===== src/rtl/arb_pkg.sv =====
// rtl/arb_pkg.sv - shared constants and state type for the round-robin grant index generator
// Contents:
//   N_REQ           number of requesters (16, matches the downstream one-hot encoder)
//   IDX_W           grant index width, log2(N_REQ)
//   arb_state_t     arbiter FSM states {IDLE, OFFER}
//   GRANT_COUNT_MAX saturation value of the optional accepted-grant counter
package arb_pkg;

  localparam int N_REQ = 16;
  localparam int IDX_W = 4;

  typedef enum logic {
    IDLE  = 1'b0,
    OFFER = 1'b1
  } arb_state_t;

  localparam logic [15:0] GRANT_COUNT_MAX = 16'hFFFF;

endpackage


===== src/rtl/rr_priority_pick.sv =====
// rtl/rr_priority_pick.sv - combinational round-robin priority finder
// Ports:
//   req [N_REQ-1:0] in   request vector
//   ptr [IDX_W-1:0] in   highest-priority position for this search
//   idx [IDX_W-1:0] out  first set request at or above ptr, wrapping to bit 0
//   any             out  at least one request is set (idx is meaningful only then)
module rr_priority_pick
  import arb_pkg::*;
(
  input  logic [N_REQ-1:0] req,
  input  logic [IDX_W-1:0] ptr,
  output logic [IDX_W-1:0] idx,
  output logic             any
);

  logic [N_REQ-1:0] mask;
  logic [N_REQ-1:0] masked;
  logic [IDX_W-1:0] hi_idx;
  logic [IDX_W-1:0] lo_idx;
  logic             hi_any;

  // Bits at or above ptr form the first search window; if that window is
  // empty the wrapped-around winner is simply the lowest set bit overall.
  assign mask   = {N_REQ{1'b1}} << ptr;
  assign masked = req & mask;
  assign hi_any = |masked;
  assign any    = |req;

  // Descending scans so the last assignment is the lowest set bit.
  always_comb begin
    hi_idx = '0;
    for (int i = N_REQ - 1; i >= 0; i--) begin
      if (masked[i]) begin
        hi_idx = IDX_W'(i);
      end
    end
  end

  always_comb begin
    lo_idx = '0;
    for (int i = N_REQ - 1; i >= 0; i--) begin
      if (req[i]) begin
        lo_idx = IDX_W'(i);
      end
    end
  end

  assign idx = hi_any ? hi_idx : lo_idx;

endmodule


===== src/rtl/rr_grant_index_gen.sv =====
// rtl/rr_grant_index_gen.sv - round-robin arbiter presenting the winner as a binary grant index
// Optional feature macro: ARB_GRANT_COUNT_EN (adds the grant_count port and counter)
// Ports:
//   clk          in   single clock, rising edge
//   rst          in   synchronous active-high reset
//   req_i [15:0] in   level-sensitive request vector
//   grant_idx[3:0] out registered winner index (feeds encoder binary_input)
//   grant_valid  out  grant_idx holds an offer
//   grant_ready  in   consumer accepts when grant_valid && grant_ready
//   busy         out  high while in OFFER
//   grant_count[15:0] out saturating accepted-grant count (ARB_GRANT_COUNT_EN only)
module rr_grant_index_gen
  import arb_pkg::*;
(
  input  logic             clk,
  input  logic             rst,
  input  logic [N_REQ-1:0] req_i,
  output logic [IDX_W-1:0] grant_idx,
  output logic             grant_valid,
  input  logic             grant_ready,
  output logic             busy
`ifdef ARB_GRANT_COUNT_EN
  ,
  output logic [15:0]      grant_count
`endif
);

  arb_state_t       state;
  arb_state_t       state_nx;
  logic [IDX_W-1:0] ptr;
  logic [IDX_W-1:0] ptr_nx;
  logic [IDX_W-1:0] idx_nx;
  logic             valid_nx;
  logic [IDX_W-1:0] pick_idx;
  logic             pick_any;
  logic             accept;

  rr_priority_pick u_pick (
    .req (req_i),
    .ptr (ptr),
    .idx (pick_idx),
    .any (pick_any)
  );

  assign accept = (state == OFFER) && grant_valid && grant_ready;

  always_ff @(posedge clk) begin
    if (rst) begin
      state       <= IDLE;
      ptr         <= '0;
      grant_idx   <= '0;
      grant_valid <= 1'b0;
      busy        <= 1'b0;
    end else begin
      state       <= state_nx;
      ptr         <= ptr_nx;
      grant_idx   <= idx_nx;
      grant_valid <= valid_nx;
      busy        <= (state_nx == OFFER);
    end
  end

  // The request vector is only looked at in IDLE, so the offer stays frozen
  // (and sticky) no matter how req_i moves while it is outstanding.
  always_comb begin
    state_nx = state;
    ptr_nx   = ptr;
    idx_nx   = grant_idx;
    valid_nx = grant_valid;
    case (state)
      IDLE: begin
        if (pick_any) begin
          idx_nx   = pick_idx;
          valid_nx = 1'b1;
          state_nx = OFFER;
        end
      end
      OFFER: begin
        if (accept) begin
          ptr_nx   = grant_idx + IDX_W'(1);
          valid_nx = 1'b0;
          state_nx = IDLE;
        end
      end
      default: begin
        state_nx = IDLE;
        valid_nx = 1'b0;
      end
    endcase
  end

`ifdef ARB_GRANT_COUNT_EN
  always_ff @(posedge clk) begin
    if (rst) begin
      grant_count <= '0;
    end else if (accept && (grant_count != GRANT_COUNT_MAX)) begin
      grant_count <= grant_count + 16'd1;
    end
  end
`endif

endmodule

===== config.mk =====
export PLATFORM = asap7
export DESIGN_NAME = rr_grant_index_gen
export DESIGN_NICKNAME = d
export VERILOG_FILES = /design/src/rtl/arb_pkg.sv /design/src/rtl/rr_priority_pick.sv /design/src/rtl/rr_grant_index_gen.sv
export SDC_FILE = /design/constraint.sdc
export NUM_CORES = 1
export LEC_CHECK = 0
export ABC_CLOCK_PERIOD_IN_PS = 270
export BUFFER_PORTS_ARGS = -buffer_cell BUFx2_ASAP7_75t_R
export CAP_MARGIN = 20
export CORE_UTILIZATION = 51
export CORNER = TC
export CTS_BUF_LIST = BUFx8_ASAP7_75t_R
export CTS_CLUSTER_SIZE = 30
export DETAILED_ROUTE_END_ITERATION = 8
export HOLD_SLACK_MARGIN = 10.0
export PLACE_DENSITY_LB_ADDON = 0.1
export SLEW_MARGIN = 20
export SYNTH_ARGS = -nofsm -noshare
export SYNTH_HDL_FRONTEND = slang
export SYNTH_SLANG_ARGS = --single-unit

===== constraint.sdc =====
# times in ps, capacitances in fF
create_clock -name clk -period 270 [get_ports clk]
set_input_delay 13.5 -clock clk [delete_from_list [all_inputs] [get_ports clk]]
set_output_delay 13.5 -clock clk [all_outputs]
set_load 3 [all_outputs]

===== asap7_excerpts/config.mk =====
# Some lines of asap7/config.mk
# The design's config.mk overrides what is set with ?=.
export DONT_USE_CELLS          = *x1p*_ASAP7* *xp*_ASAP7*
export DONT_USE_CELLS          += SDF* ICG*
export IO_PLACER_H             ?= M4
export IO_PLACER_V             ?= M5
export MIN_ROUTING_LAYER       ?= M2
export MIN_CLK_ROUTING_LAYER   ?= M4
export MAX_ROUTING_LAYER       ?= M7

===== asap7_excerpts/tech.lef =====
# Some lines of asap7/lef/asap7_tech_1x_201209.lef
LAYER M1
  TYPE ROUTING ;
  DIRECTION VERTICAL ;
  PITCH 0.036 ;
  WIDTH 0.018 ;
END M1
LAYER M2
  TYPE ROUTING ;
  DIRECTION HORIZONTAL ;
  WIDTH 0.018 ;
  PITCH 0.045 0.036 ;
END M2
LAYER M3
  TYPE ROUTING ;
  DIRECTION VERTICAL ;
  PITCH 0.036 ;
  WIDTH 0.018 ;
END M3
LAYER M4
  TYPE ROUTING ;
  DIRECTION HORIZONTAL ;
  PITCH 0.048 ;
  WIDTH 0.024 ;
END M4
LAYER M5
  TYPE ROUTING ;
  DIRECTION VERTICAL ;
  PITCH 0.048 ;
  WIDTH 0.024 ;
END M5
LAYER M6
  TYPE ROUTING ;
  DIRECTION HORIZONTAL ;
  PITCH 0.064 ;
  WIDTH 0.032 ;
END M6
LAYER M7
  TYPE ROUTING ;
  DIRECTION VERTICAL ;
  PITCH 0.064 ;
  WIDTH 0.032 ;
  TYPE ROUTING ;
  DIRECTION VERTICAL ;
END M7
# Some lines of asap7/lef/asap7sc7p5t_28_R_1x_220121a.lef
SITE asap7sc7p5t
  CLASS CORE ;
  SIZE 0.054 BY 0.270 ;
END asap7sc7p5t

===== asap7_excerpts/setRC.tcl =====
# Some lines of asap7/setRC.tcl
# kohm/um and fF/um, for estimates until the routed wires are extracted.
set_layer_rc -layer M2 -resistance 4.62311E-02 -capacitance 1.84542E-01
set_layer_rc -layer M3 -resistance 3.63251E-02 -capacitance 1.53955E-01
set_layer_rc -layer M4 -resistance 2.03083E-02 -capacitance 1.89434E-01
set_layer_rc -layer M5 -resistance 1.93005E-02 -capacitance 1.71593E-01
set_layer_rc -layer M6 -resistance 1.18619E-02 -capacitance 1.76146E-01
set_layer_rc -layer M7 -resistance 1.25311E-02 -capacitance 1.47030E-01
set_wire_rc -signal -resistance 3.23151E-02 -capacitance 1.73323E-01
set_wire_rc -clock -resistance 5.13971E-02 -capacitance 1.44549E-01

===== asap7_excerpts/cells.lib =====
/* An excerpt, not the whole library; the values are those that the flow read. Cells: for some kinds
   of gate, the type with the most total area after synthesis of the first run. Some cells of the
   worst setup path after synthesis of the first run are included. Delay tables are given for some
   arcs of that path. Of an arc's conditions, only those that set its delay on the path are kept.
   All files have the units and conditions of the first. Other cells, attributes and tables are
   omitted. */
/* asap7/lib/NLDM/asap7sc7p5t_AO_RVT_TT_nldm_211120.lib.gz */
library (asap7sc7p5t_AO_RVT_TT_nldm_211120) {
  delay_model : table_lookup;
  capacitive_load_unit (1,ff);
  leakage_power_unit : "1pW";
  time_unit : "1ps";
  voltage_unit : "1V";
  input_threshold_pct_fall : 50;
  input_threshold_pct_rise : 50;
  nom_temperature : 25;
  nom_voltage : 0.7;
  output_threshold_pct_fall : 50;
  output_threshold_pct_rise : 50;
  slew_lower_threshold_pct_fall : 10;
  slew_lower_threshold_pct_rise : 10;
  slew_upper_threshold_pct_fall : 90;
  slew_upper_threshold_pct_rise : 90;
  operating_conditions (PVT_0P7V_25C) {
    process : 1;
    temperature : 25;
    voltage : 0.7;
  }
  cell (AO21x1_ASAP7_75t_R) {
    area : 0.08748;
    leakage_power () {
      value : 121.333;
    }
    pin (Y) {
      direction : output;
      function : "(A1 * A2) + (B)";
      max_capacitance : 46.08;
    }
    pin (A1) {
      direction : input;
      capacitance : 0.556025;
      rise_capacitance : 0.556025;
      fall_capacitance : 0.547479;
    }
    pin (A2) {
      direction : input;
      capacitance : 0.57002;
      rise_capacitance : 0.57002;
      fall_capacitance : 0.56961;
    }
    pin (B) {
      direction : input;
      capacitance : 0.570737;
      rise_capacitance : 0.56451;
      fall_capacitance : 0.570737;
    }
  }
}
/* asap7/lib/NLDM/asap7sc7p5t_INVBUF_RVT_TT_nldm_220122.lib.gz */
library (asap7sc7p5t_INVBUF_RVT_TT_nldm_211120) {
  lu_table_template (delay_template_7x7_x1) {
    variable_1 : input_net_transition;
    variable_2 : total_output_net_capacitance;
  }
  cell (BUFx6f_ASAP7_75t_R) {
    area : 0.1458;
    pin (Y) {
      direction : output;
      function : "A";
      max_capacitance : 184.32;
      timing () {
        related_pin : "A";
        timing_sense : positive_unate;
        timing_type : combinational;
        cell_fall (delay_template_7x7_x1) {
          index_1 ("5, 10, 20, 40, 80, 160, 320");
          index_2 ("2.88, 5.76, 11.52, 23.04, 46.08, 92.16, 184.32");
          values ( \
            "15.8558, 18.1043, 21.8641, 28.5753, 41.4033, 66.7055, 117.228", \
            "17.6858, 19.9362, 23.7036, 30.4251, 43.2495, 68.5685, 119.083", \
            "21.2604, 23.4789, 27.2467, 33.9522, 46.7578, 72.028, 122.543", \
            "27.2737, 29.6023, 33.501, 40.2615, 53.0502, 78.4474, 128.971", \
            "35.5785, 38.1133, 42.1747, 49.1103, 61.9839, 87.2891, 137.748", \
            "46.8189, 49.6562, 54.0969, 61.3466, 74.2953, 99.6163, 150.213", \
            "62.2754, 65.5446, 70.569, 78.3292, 91.6669, 116.761, 167" \
          );
        }
      }
    }
    pin (A) {
      direction : input;
      capacitance : 1.20287;
      rise_capacitance : 1.20169;
      fall_capacitance : 1.20287;
    }
  }
  cell (INVx1_ASAP7_75t_R) {
    area : 0.04374;
    leakage_power () {
      value : 51.1588;
    }
    pin (Y) {
      direction : output;
      function : "!A";
      max_capacitance : 46.08;
    }
    pin (A) {
      direction : input;
      capacitance : 0.619928;
      rise_capacitance : 0.619928;
      fall_capacitance : 0.619647;
    }
  }
}
/* asap7/lib/NLDM/asap7sc7p5t_OA_RVT_TT_nldm_211120.lib.gz */
library (asap7sc7p5t_OA_RVT_TT_nldm_211120) {
  lu_table_template (delay_template_7x7_x1) {
    variable_1 : input_net_transition;
    variable_2 : total_output_net_capacitance;
  }
  cell (OA21x2_ASAP7_75t_R) {
    area : 0.10206;
    leakage_power () {
      value : 177.822;
    }
    pin (Y) {
      direction : output;
      function : "(A1 * B) + (A2 * B)";
      max_capacitance : 92.16;
    }
    pin (A1) {
      direction : input;
      capacitance : 0.554684;
      rise_capacitance : 0.547145;
      fall_capacitance : 0.554684;
    }
    pin (A2) {
      direction : input;
      capacitance : 0.584891;
      rise_capacitance : 0.583924;
      fall_capacitance : 0.584891;
    }
    pin (B) {
      direction : input;
      capacitance : 0.572654;
      rise_capacitance : 0.572654;
      fall_capacitance : 0.565111;
    }
  }
  cell (OAI22x1_ASAP7_75t_R) {
    area : 0.1458;
    pin (Y) {
      direction : output;
      function : "(!A1 * !A2) + (!B1 * !B2)";
      max_capacitance : 46.08;
      timing () {
        related_pin : "A2";
        timing_sense : negative_unate;
        timing_type : combinational;
        when : "(!A1 * B1 * !B2)";
        cell_rise (delay_template_7x7_x1) {
          index_1 ("5, 10, 20, 40, 80, 160, 320");
          index_2 ("0.72, 1.44, 2.88, 5.76, 11.52, 23.04, 46.08");
          values ( \
            "10.2263, 13.2355, 19.0674, 30.4729, 52.9156, 97.4285, 186.353", \
            "11.6709, 14.6971, 20.5406, 32.1454, 54.4691, 98.9706, 187.913", \
            "14.684, 17.8365, 23.6511, 35.2029, 57.7229, 102.177, 191.094", \
            "18.8401, 23.1228, 30.1927, 41.9827, 64.3393, 108.841, 198.088", \
            "24.7827, 30.311, 39.7109, 54.4313, 77.873, 122.408, 210.752", \
            "32.9309, 40.2357, 52.7189, 72.231, 102.752, 149.717, 238.187", \
            "44.7438, 54.3122, 70.1344, 96.0408, 136.29, 198.766, 294.329" \
          );
        }
      }
    }
    pin (A1) {
      direction : input;
      capacitance : 1.07027;
      rise_capacitance : 1.05422;
      fall_capacitance : 1.07027;
    }
    pin (A2) {
      direction : input;
      capacitance : 1.2082;
      rise_capacitance : 1.2082;
      fall_capacitance : 1.20629;
    }
    pin (B1) {
      direction : input;
      capacitance : 0.978748;
      rise_capacitance : 0.977069;
      fall_capacitance : 0.978748;
    }
    pin (B2) {
      direction : input;
      capacitance : 1.12179;
      rise_capacitance : 1.12179;
      fall_capacitance : 1.1063;
    }
  }
}
/* asap7/lib/NLDM/asap7sc7p5t_SEQ_RVT_TT_nldm_220123.lib */
library (asap7sc7p5t_SEQ_RVT_TT_nldm_220123) {
  cell (DFFHQNx1_ASAP7_75t_R) {
    area : 0.2916;
    leakage_power () {
      value : 229.737;
    }
    pin (QN) {
      direction : output;
      function : "IQN";
      max_capacitance : 46.08;
    }
    pin (CLK) {
      direction : input;
      capacitance : 0.474736;
      rise_capacitance : 0.474467;
      fall_capacitance : 0.474736;
    }
    pin (D) {
      direction : input;
      capacitance : 0.558822;
      rise_capacitance : 0.558822;
      fall_capacitance : 0.555706;
    }
    ff (IQN,IQNN) {
      clocked_on : "CLK";
      next_state : "!D";
    }
  }
}

* Yosys cells after proc, flatten, opt, wreduce, memory -nomap -nowiden *
Cells that the tools add are included.

operators by class
  add/subtract/negate cells = 1
  $mul = 0
  div/mod/pow operators = 0
  $lt $le $gt $ge = 0
  equal/unequal tests = 2
  shift-type cells = 1
  muxes and demuxes = 39
  bitwise gates (word level) = 2
  reduce and logical (&&, ||, !) cells = 7

operator list
  cell                   count
  $mux 4                 33
  $reduce_or 16->1       2
  $and 16x16->16         1
  $shl 16x4->16 const A  1
  $reduce_and 2->1       3
  $add 4x1->4 const B    1
  $mux 1                 4
  $pmux 1 s2             2
  $logic_and 1x1->1      2
  $ne 2x1->1 const B     1
  $ne 2x2->1 const B     1
  $not 1->1              1

storage, ports and cells
  register bits after elaboration = 10
  latch bits = 0
  memory bits (writable) = 0
  memory bits (read-only) = 0
  bits of input ports = 19
  memories kept = 0

* Logic depth before layout (Yosys ltp) *
Gate-level depths: netlist of the first run.

  word-level depth = 19
  depth in mapped cells = 7

* By module *
From an unflattened synthesis of the first run, not the netlist that was laid out.

second synthesis, totals
  cell total of the unflattened synthesis = 156
  area total of the unflattened synthesis = 16.257 µm²

by module, submodules not included
  module              instances  cells an instance  area an instance (µm²)  seq. area each (µm²)
  rr_priority_pick    1          111                10.381                  0.000
  rr_grant_index_gen  1          45                 5.876                   2.916

* Least setup slack after synthesis of the first run *
Ideal clock, no wire load.

  path type = register to register
  start point = reg ptr[1]
  end point = reg grant_idx[0]
  library setup time = 21.3 ps
  arrival time = 258.3 ps
  setup slack = -9.6 ps
  cell stages (with the launch flop) = 8
  cells stage by stage = DFFHQNx1 > BUFx6f > OA211x2 > OA21x2 > OR4x1 > OR3x1 > AO21x1 > OAI22x1

on the way
  cells in the longest elaborated chain, start to end = 19

ends and longest elaborated chain
  what                    line                      RTL
  start, declared         rr_grant_index_gen.sv:30  logic [IDX_W-1:0] ptr;
  start signal, assigned  rr_grant_index_gen.sv:56  ptr <= ptr_nx;
  $shl 16x4->16 *         rr_priority_pick.sv:24    assign mask = {N_REQ{1'b1}} << ptr;
  $and 16x16->16 *        rr_priority_pick.sv:25    assign masked = req & mask;
  $mux 4 (16 in series)   rr_priority_pick.sv:33    if (masked[i]) begin
  $mux 4 *                rr_priority_pick.sv:48    assign idx = hi_any ? hi_idx : lo_idx;
  end signal, assigned    rr_grant_index_gen.sv:57  grant_idx <= idx_nx;
  end, declared           rr_grant_index_gen.sv:18  output logic [IDX_W-1:0] grant_idx,

Every way passes the cells marked *; elsewhere a longest branch is shown, timed or not.
A chain may end at the register's enable or synchronous reset.

* Final worst setup path of the first run *
  start point = reg ptr[2]
  end point = reg grant_idx[0]

The elaborated chain is that of the path after synthesis.

* Use of the excerpt's cells after synthesis of the first run *
instances and area
  cell                           count  area (µm²)
  DFFHQNx1                       10     2.916
  OA21x2                         15     1.531
  AO21x1                         15     1.312
  INVx1                          22     0.962
  OAI22x1                        5      0.729
  BUFx6f                         3      0.437
  types not in the excerpt (20)  77     7.990
  all cells                      147    15.878

* Cell delays on the worst setup path before layout of the first run *
Ideal clock, no wire load.

launch
  path type = register to register
  clock arrival at the launching flip-flop = 0.0 ps

arcs
  cell      arc        edges         slew at the input (ps)  fanout  load (fF)  arc delay (ps)  output arrival (ps)
  DFFHQNx1  CLK -> QN  rise -> fall  0.0                     5       3.41       59.5            59.5
  BUFx6f    A -> Y     fall -> fall  38.3                    10      6.20       29.4            88.9
  OA211x2   C -> Y     fall -> fall  12.7                    1       0.58       37.2            126.0
  OA21x2    A2 -> Y    fall -> fall  12.7                    4       2.72       29.0            155.1
  OR4x1     A -> Y     fall -> fall  15.7                    2       1.55       38.5            193.5
  OR3x1     B -> Y     fall -> fall  20.0                    1       0.57       30.2            223.7
  AO21x1    A2 -> Y    fall -> fall  11.0                    1       1.21       22.7            246.4
  OAI22x1   A2 -> Y    fall -> rise  13.0                    1       0.56       11.9            258.3

end of the path
  arrival time = 258.3 ps
  required time = 248.7 ps
  setup slack = -9.6 ps

==> results.md, run 1 <==
* Outcome: finished with violations
* Failing checks: setup timing
* Setup repair after global routing missed its margin: true
* Clock insertion delay at the later pin of the skew report at 42 ps
* Area Growth Syn to Fin at 35.1%
* Vias in the first global route at 1490
* Max-cap violations at 0
* Amount of wire on M4 after detailed routing at 31 um
* Final-report max-slew violation count at 0
* Maximum operating frequency at 3.60 GHz
* Std cell rows at 20
* Worst setup slack after layout at -7.73 ps
* Global-route total usage across every layer at 8.07%
* Number of cells in the finished layout apart from fillers at 238
* Total global routing overflow at 0
* Leakage at 20.7 nW
* Depth of the worst register-to-register path at 7
* Share of flip-flops with an asynchronous set or reset after synthesis at 0%
* Reg-to-reg endpoint: grant_idx[0]
* Maximum fanout along the worst path at 5
* Crit path launch type: register
* Number of fillers in the final layout at 176
* Instance area after placement at 20.1 um^2
* Data required time at the worst endpoint at 300 ps
* Post-route ant nets at 0
* Post-route cell area at 21.4 um^2
* Die footprint at 57.4 um^2
* I/O pins at 25
* Final-layout setup total negative slack at -13.5 ps
* Fraction of final layout cells with drive strength greater than 1 at 52.0%
* Number of warnings printed during yosys synthesis at 1
* Clock tree from TritonCTS: done
* Total of buffers placed on input and output ports at 24
* Peak supply drop at 5.93 mV
* Nets at 218
* Fin Clk Skew at 0.838 ps
* Die height at 7.58 um
* H-tree depth at 1
* Max Root-Sink Buffers at 2
* Hold WC Path Type: input pin to register
* Final hold violation count at 0
* Hold path start: rst
* Flip-flop and latch count after synthesis at 10
* Total clock sinks at 10
* Worst slew pin tran at 50.7 ps
* Initial Utilization at 53.4%
* Detail Placement HPWL at 299 um
* Area of the mapped netlist at 15.9 um^2
* Largest net degree at the start of global routing at 13
* Syn nets at 166
* Diodes inserted at 0
* Cell count after placement at 227
* # DRC at 0
* Initial DRT Pass Iterations at 4
* Average instance area after synthesis at 0.108 um^2
* Standard cell core area at 29.7 um^2
* Areal power density over the cells at 7930 nW/um^2
* Ys flop type: DFFHQNx1_ASAP7_75t_R
* Sort of element at the end of the critical path: register
* Placer congestion estimate at 0.490
* Length of routed M3 wiring at 189 um
* Utilization of the core after routing at 72.1%
* Min-Delay Path Depth at 4
* Netlist cell types at 26
* Clock-pin slew on the worst setup and hold paths at 11 ps
* Length of routed wiring on M2 at 138 um
* Root Driver: BUFx8_ASAP7_75t_R
* Register-to-register setup slack at -8 ps
* Period Utilization, post-route at 103%
* Vias per Instance at 6.50
* Die X at 7.58 um
* Vias at 1546
* Aggregate routed wire length at 372 um
* Worst path arrival time at 308 ps
* Reg-to-Reg Start: ptr[2]
* Number of DRC markers in iteration 0 at 34
* Inserted Clock Buffers at 3
* Share of synthesized area occupied by flip-flops and latches at 18.4%
* Final critical path time including I/O delays and setup at 278 ps
* Hold Path Sink: grant_idx[1]
* Hold_ws at 17.5 ps
* Number of endpoints failing setup at the final stage at 3
* Type of the worst setup path: register to register
* Worst rel slew slack at 84.2%
* Avg WL per Cell at 1.56 um
* Syn Inst Count at 147
* First-pass GRT wire length at 624 um
## registers in the layout (all words and copies together) (netlist names)
register	flops
grant_valid	1
ptr	4
state	1
grant_idx	4
## cell usage after synthesis, drive strengths merged (3+ instances only)
cell	number	area share [%]
AND2	8	4.8
AND3	4	2.2
AO21	15	8.3
AOI21	6	4.4
BUF	5	3.8
DFFHQN	10	18
INV	22	6.1
NAND2	5	2.8
NOR2	9	5.0
OA21	15	9.6
OA211	9	6.6
OAI22	5	4.6
OR2	8	4.4
OR3	5	2.8
OR4	8	5.1
OR5	3	2.2
## layout make-up
class | instances | area, um^2 | share of cell area [%]
inverters | 22 | 0.962 | 4.49
multi-input cells | 110 | 11.4 | 53.2
well taps | 40 | 1.17 | 5.44
clock buffers | 4 | 0.700 | 3.26
flip-flops and latches | 10 | 2.95 | 13.7
repair buffers | 52 | 4.27 | 19.9
## what timing repair did
action	in CTS	in global routing
setup buffers	5	0
hold endpoints to repair	2	0
pin swaps	6	1
resized for setup	2	0
endpoints found under the setup margin	3	4
hold buffers	2	0
## per-stage QoR
stage	power, W	worst slack (ps)
6_report	0.000170	-7.73
4_1_cts	0.000170	-6.91
2_1_floorplan	0.0000851	-9.64
3_5_place_dp	0.000103	-20.5
5_1_grt	0.000175	-13.3
3_3_place_gp	0.000103	-16.0
## layout by cell type, fill, tap and decap left out, drive strengths merged, types with 5 or more instances in the layout
cell and count:
OR4 8, OR2 8, OR3 5, NAND2 5
NOR2 9, OAI22 5, OA21 15, AO21 15
DFFHQN 10, BUF 56, OA211 9, AOI21 6
INV 22, AND2 8
## worst max-delay path by stage
stage / from / to / slack (ps)
6_report: ptr[2] / grant_idx[0] / -8
3_3_place_gp: ptr[3] / grant_idx[0] / -16
4_1_cts: ptr[2] / grant_idx[0] / -7
2_1_floorplan: ptr[1] / grant_idx[0] / -10
3_5_place_dp: ptr[3] / grant_idx[0] / -20
5_1_grt: ptr[2] / grant_idx[0] / -13
## worst max-delay path: stages (launching register included)
cell                  delay [ps]
DFFHQNx2_ASAP7_75t_R          66
BUFx2_ASAP7_75t_R             30
OA211x2_ASAP7_75t_R           36
OA21x2_ASAP7_75t_R            26
OR4x1_ASAP7_75t_R             39
OR3x1_ASAP7_75t_R             31
AO21x1_ASAP7_75t_R            24
OAI22x1_ASAP7_75t_R           12
## power by group
part / internal, W / leakage [nW] / switching, W / total [W]
logic: 0.0000278 / 17.4 / 0.0000260 / 0.0000538
clock network: 0.0000498 / 0.955 / 0.0000165 / 0.0000663
registers: 0.0000473 / 2.34 / 0.00000255 / 0.0000498
## kinds of logic (layout without fill, tap and decap cells)
group | Yosys count | count (layout) | synth area share (%)
compound gates | 57 | 57 | 39.9
xor+xnor | 2 | 2 | 2.02
buf+inv | 27 | 78 | 9.83
flops | 10 | 10 | 18.4
simple gates | 51 | 51 | 29.8
## routing by layer
metal,vias up,GRT usage [%],part of all wire (%)
M7,-,0,0
M6,0,0,0
M5,0,2.11,3.5
M4,19,2.49,8.3
M3,93,16.8,51
M2,802,17.7,37
M1,632,-,-
No activity file was read; power rests on OpenSTA's default activity.
==> run 2: changes to the inputs <==
--- a/config.mk
+++ b/config.mk
@@ -14,7 +14,7 @@
 export CTS_CLUSTER_SIZE = 30
 export DETAILED_ROUTE_END_ITERATION = 8
 export HOLD_SLACK_MARGIN = 10.0
-export PLACE_DENSITY_LB_ADDON = 0.1
+export PLACE_DENSITY_LB_ADDON = 0.15
 export SLEW_MARGIN = 20
 export SYNTH_ARGS = -nofsm -noshare
 export SYNTH_HDL_FRONTEND = slang
==> run 2 against run 1 <==
Global-route usage up 0.55 points; clock power hardly changed; count of clock-buffer cells in the layout did not move; routed wire length rose by 1.6%; power down 0.15%; sequential power is essentially flat; clock skew is essentially flat; the flow still finishes with violations (setup timing); register-to-register slack worse by 3 ps; via count grew 1.4%; maximum frequency fell by 0.94%; combinational power is 0.9% lower.
==> results.md, run 2 (synthesized netlist as in run 1, its figures left out) <==
* Outcome: finished with violations
* Failing checks: setup timing
* Sort of element at the end of the critical path: register
* Length of routed M3 wiring at 193 um
* Fraction of final layout cells with drive strength greater than 1 at 50.8%
* Worst slew pin tran at 49.8 ps
* Peak per-stage delay on the critical path at 68 ps
* Cells along the critical path: BUFx3, OA211x2, OA21x2, OR4x1, BUFx3, NOR2x1, OAI21x1, OA211x2
* Share of total power in the clock network at 39.2%
* Inserted Clock Buffers at 3
* Top Registers: grant_idx x4, ptr x4
* Placer congestion estimate at 0.502
* Die height at 7.58 um
* Detail Placement HPWL at 307 um
* Crit path max-delay family: compound AO/OA/AOI/OAI gates
* Length of routed wiring on M2 at 137 um
* Initial DRT Pass Iterations at 2
* Global-route total usage across every layer at 8.62%
* Amount of wire on M4 after detailed routing at 29 um
* Source of the critical timing path: ptr[0]
* Worst setup slack after layout at -10.4 ps
* Avg WL per Cell at 1.61 um
* Master of the slowest instance on the critical path: DFFHQNx2_ASAP7_75t_R
* Area Growth Syn to Fin at 33.7%
* Final critical path time including I/O delays and setup at 280 ps
* Total of buffers placed on input and output ports at 24
* Crit path buf inv count at 2
* Clock-pin slew on the worst setup and hold paths at 11 ps
* Portion of total power attributed to sequential cells at 29.4%
* Hold_ws at 18.1 ps
* Most used cells in the layout excluding fill and tap cells: BUFx2_ASAP7_75t_R, INVx1_ASAP7_75t_R, BUFx3_ASAP7_75t_R
* Hold path start: rst
* Standard cell core area at 29.7 um^2
* Type of the worst setup path: register to register
* Diodes inserted at 0
* Die footprint at 57.4 um^2
* Dpl ws at -12.7 ps
* Clock insertion delay at the later pin of the skew report at 42 ps
* Final hold violation count at 0
* Clock tree from TritonCTS: done
* H-tree depth at 1
* Switching share of total power at 26.7%
* # DRC at 0
* Number of endpoints failing setup at the final stage at 3
* Areal power density over the cells at 8000 nW/um^2
* Maximum fanout along the worst path at 5
* Vias per Instance at 6.67
* Crit path launch type: register
* Largest net degree at the start of global routing at 13
* Max-cap violations at 0
* Post-route ant nets at 0
* Max Root-Sink Buffers at 2
* Vias at 1567
* Total global routing overflow at 0
* Data required time at the worst endpoint at 307 ps
* Worst path arrival time at 318 ps
* I/O pins at 25
* Commonest non-fill, non-tap cell in the layout: BUFx2_ASAP7_75t_R
* Power dissipated by switching net loads at 0.0000453 W
* Number of DRC markers in iteration 0 at 29
* Total clock sinks at 10
* Period Utilization, post-route at 104%
* Initial Utilization at 53.4%
* Reg-to-Reg Start: ptr[0]
* Vias in the first global route at 1517
* Combinational power share at 31.4%
* Nets at 215
* Final-report max-slew violation count at 0
* Worst rel slew slack at 84.4%
* Fin Clk Skew at 0.870 ps
* Leakage at 20.5 nW
* Die X at 7.58 um
* Root Driver: BUFx8_ASAP7_75t_R
* Peak supply drop at 6.44 mV
* Maximum operating frequency at 3.57 GHz
* Setup repair after global routing missed its margin: true
* Aggregate routed wire length at 378 um
* Internal power component at 0.000124 W
* Std cell rows at 20
* First-pass GRT wire length at 656 um
* Final-layout setup total negative slack at -22.7 ps
* Hold WC Path Type: input pin to register
==> run 2: power groups by stage <==
stage	clock, W	sequential, W	combinational [W]
3_3_place_gp	0	0.0000510	0.0000504
5_1_grt	0.0000687	0.0000501	0.0000557
2_1_floorplan	0	0.0000505	0.0000346
4_1_cts	0.0000671	0.0000498	0.0000530
6_report	0.0000666	0.0000498	0.0000533
3_5_place_dp	0	0.0000511	0.0000510
==> run 2: metrics by stage <==
step	power [W]	utilization [%]	std cells	area, um^2
2_1_floorplan	0.0000851	-	147	15.9
3_3_place_gp	0.000101	66.8	223	19.9
3_5_place_dp	0.000102	66.8	223	19.9
4_1_cts	0.000170	71.1	234	21.1
5_1_grt	0.000175	71.4	235	21.2
6_report	0.000170	71.4	235	21.2
==> run 2: layout make-up <==
cell class                      instances  area (um^2)
Timing Repair Buffer                   49         4.07
Inverter                               22        0.962
Fill cell                             170         8.51
Tap cell                               40         1.17
Clock buffer                            4        0.700
Sequential cell                        10         2.93
Multi-Input combinational cell        110         11.4
==> run 2: worst paths after layout <==
| check | end | slack (ps) | cells after the start |
|---|---|---|---|
| worst max-delay path | grant_idx[3] | -10 | 8 |
| worst min-delay path | grant_idx[1] | 18 | 4 |
| worst max register to register | grant_idx[3] | -10 | 8 |
| worst min register to register | grant_valid | 54 | 1 |
==> run 2: worst min-delay path: stages <==
cell and delay, ps:
BUFx2_ASAP7_75t_R 13, BUFx2_ASAP7_75t_R 20, BUFx2_ASAP7_75t_R 19, AOI21x1_ASAP7_75t_R 7
==> run 2: routing by layer <==
metal	global-route usage, %	part of all wire (%)	up-vias
M1	-	-	626
M2	19.2	36	825
M3	17.8	51	97
M4	2.21	7.7	19
M5	2.47	4.8	0
M6	0	0	0
M7	0	0	-
==> run 2: what timing repair did <==
action                                  4_1_cts  5_1_grt
pin swaps                                     4        0
setup buffers                                 4        1
hold buffers                                  2        0
resized for setup                             2        0
cloned                                        1        0
hold endpoints to repair                      2        0
endpoints found under the setup margin        2        4
==> run 3: changes to the inputs <==
--- a/config.mk
+++ b/config.mk
@@ -7,15 +7,15 @@
 export LEC_CHECK = 0
 export ABC_CLOCK_PERIOD_IN_PS = 270
 export BUFFER_PORTS_ARGS = -buffer_cell BUFx2_ASAP7_75t_R
-export CAP_MARGIN = 20
+export CAP_MARGIN = 30
 export CORE_UTILIZATION = 51
 export CORNER = TC
 export CTS_BUF_LIST = BUFx8_ASAP7_75t_R
 export CTS_CLUSTER_SIZE = 30
 export DETAILED_ROUTE_END_ITERATION = 8
 export HOLD_SLACK_MARGIN = 10.0
-export PLACE_DENSITY_LB_ADDON = 0.15
-export SLEW_MARGIN = 20
+export PLACE_DENSITY = 0.79
+export SLEW_MARGIN = 40
 export SYNTH_ARGS = -nofsm -noshare
 export SYNTH_HDL_FRONTEND = slang
 export SYNTH_SLANG_ARGS = --single-unit
==> run 3 against run 2 <==
Register-to-register slack improved by 4 ps; maximum frequency grew 1.4%; first-iteration DRC count increased by 59%; critical path type unchanged; critical endpoint is now grant_idx[0]; clock skew up 0.12 ps; the flow still finishes with violations (setup timing).
==> results.md, run 3 (synthesized netlist as in run 1, its figures left out) <==
* Outcome: finished with violations
* Failing checks: setup timing
* Vias per Instance at 6.70
* Post-route cell area at 21.3 um^2
* Worst path arrival time at 306 ps
* Worst rel slew slack at 85.0%
* H-tree depth at 1
* Source of the critical timing path: ptr[0]
* Avg WL per Cell at 1.60 um
* Placer congestion estimate at 0.491
* Peak supply drop at 5.77 mV
* Largest net degree at the start of global routing at 15
* Period Utilization, post-route at 102%
* Worst slew pin tran at 48.1 ps
* Die X at 7.58 um
* Max-cap violations at 0
* Register-to-register setup slack at -6 ps
* Hold_ws at 17.7 ps
* Reg-to-Reg Start: ptr[0]
* Detail Placement HPWL at 290 um
* Die footprint at 57.4 um^2
* Type of the worst setup path: register to register
* Maximum operating frequency at 3.62 GHz
* Initial DRT Pass Iterations at 4
* Clock-pin slew on the worst setup and hold paths at 11 ps
* Setup repair after global routing missed its margin: true
* Max Root-Sink Buffers at 2
* Die height at 7.58 um
* Number of fillers in the final layout at 142
* Vias in the first global route at 1485
* Number of DRC markers in iteration 0 at 46
* Initial Utilization at 53.4%
* Vias at 1574
* Dpl ws at -16.7 ps
* Final-report max-slew violation count at 0
* Total global routing overflow at 0
* Post-route ant nets at 0
* Areal power density over the cells at 8010 nW/um^2
* Most used cells in the layout excluding fill and tap cells: BUFx2_ASAP7_75t_R, INVx1_ASAP7_75t_R, BUFx3_ASAP7_75t_R
* Commonest non-fill, non-tap cell in the layout: BUFx2_ASAP7_75t_R
* Hold path start: rst
* Diodes inserted at 0
* Final-layout setup total negative slack at -6.49 ps
* I/O pins at 25
* Top Registers: grant_idx x4, ptr x4
* # DRC at 0
* Worst setup slack after layout at -6.49 ps
* Inserted Clock Buffers at 3
* Fin Clk Skew at 0.989 ps
* Hold WC Path Type: input pin to register
* Global-route total usage across every layer at 8.03%
* First-pass GRT wire length at 617 um
* Total of buffers placed on input and output ports at 24
* Root Driver: BUFx8_ASAP7_75t_R
* Standard cell core area at 29.7 um^2
* Number of endpoints failing setup at the final stage at 1
* Final critical path time including I/O delays and setup at 276 ps
* Data required time at the worst endpoint at 300 ps
* Nets at 215
* Std cell rows at 20
* Crit path launch type: register
* Sort of element at the end of the critical path: register
* Maximum fanout along the worst path at 4
* Total clock sinks at 10
* Leakage at 20.6 nW
* Area Growth Syn to Fin at 34.1%
* Final hold violation count at 0
* Fraction of final layout cells with drive strength greater than 1 at 50.8%
* Clock tree from TritonCTS: done
* Clock insertion delay at the later pin of the skew report at 42 ps
* Instance area after placement at 19.6 um^2
* Aggregate routed wire length at 376 um
run 3: per-stage QoR:
| step | power, W | std cells | utilization, % |
|---|---|---|---|
| 2_1_floorplan | 0.0000851 | 147 | - |
| 3_3_place_gp | 0.000101 | 220 | 65.9 |
| 3_5_place_dp | 0.000102 | 220 | 65.9 |
| 4_1_cts | 0.000170 | 232 | 70.7 |
| 5_1_grt | 0.000174 | 235 | 71.6 |
| 6_report | 0.000170 | 235 | 71.6 |
run 3: cell type report:
type,count,area [um^2],area share [%]
Clock buffer,4,0.700,3.29
Inverter,22,0.962,4.52
Multi-Input combinational cell,110,11.4,53.6
Sequential cell,10,2.93,13.8
Tap cell,40,1.17,5.48
Timing Repair Buffer,49,4.13,19.4
run 3: power breakdown:
| part | internal (W) | switching [W] | total [W] |
|---|---|---|---|
| clock network | 0.0000499 | 0.0000169 | 0.0000668 |
| registers | 0.0000473 | 0.00000259 | 0.0000499 |
| logic | 0.0000275 | 0.0000262 | 0.0000537 |
run 3: per-layer routing:
metal / track usage, % / routed length [um] / up-vias
M1: - / - / 626
M2: 17.2 / 131 / 807
M3: 17.4 / 197 / 124
M4: 1.64 / 34 / 17
M5: 2.55 / 13 / 0
M6: 0 / 0 / 0
M7: 0 / 0 / -
run 3: repair_timing:
action / CTS / global route
setup buffers: 5 / 3
endpoints found under the setup margin: 1 / 3
hold buffers: 2 / 0
pin swaps: 7 / 0
gates cloned: 1 / 0
resized for setup: 2 / 0
hold endpoints to repair: 2 / 0
run 3: critical path, stage by stage (launching register included):
cell	delay, ps
DFFHQNx2_ASAP7_75t_R	65
BUFx6f_ASAP7_75t_R	24
OR2x2_ASAP7_75t_R	24
AO222x2_ASAP7_75t_R	41
OR4x1_ASAP7_75t_R	43
OR3x1_ASAP7_75t_R	31
AO21x1_ASAP7_75t_R	23
OAI22x1_ASAP7_75t_R	12
run 3: worst paths after layout:
check                                    end  cells past startpoint
worst min register to register   grant_valid                      1
worst min-delay path            grant_idx[1]                      4
worst max-delay path            grant_idx[0]                      7
worst max register to register  grant_idx[0]                      7
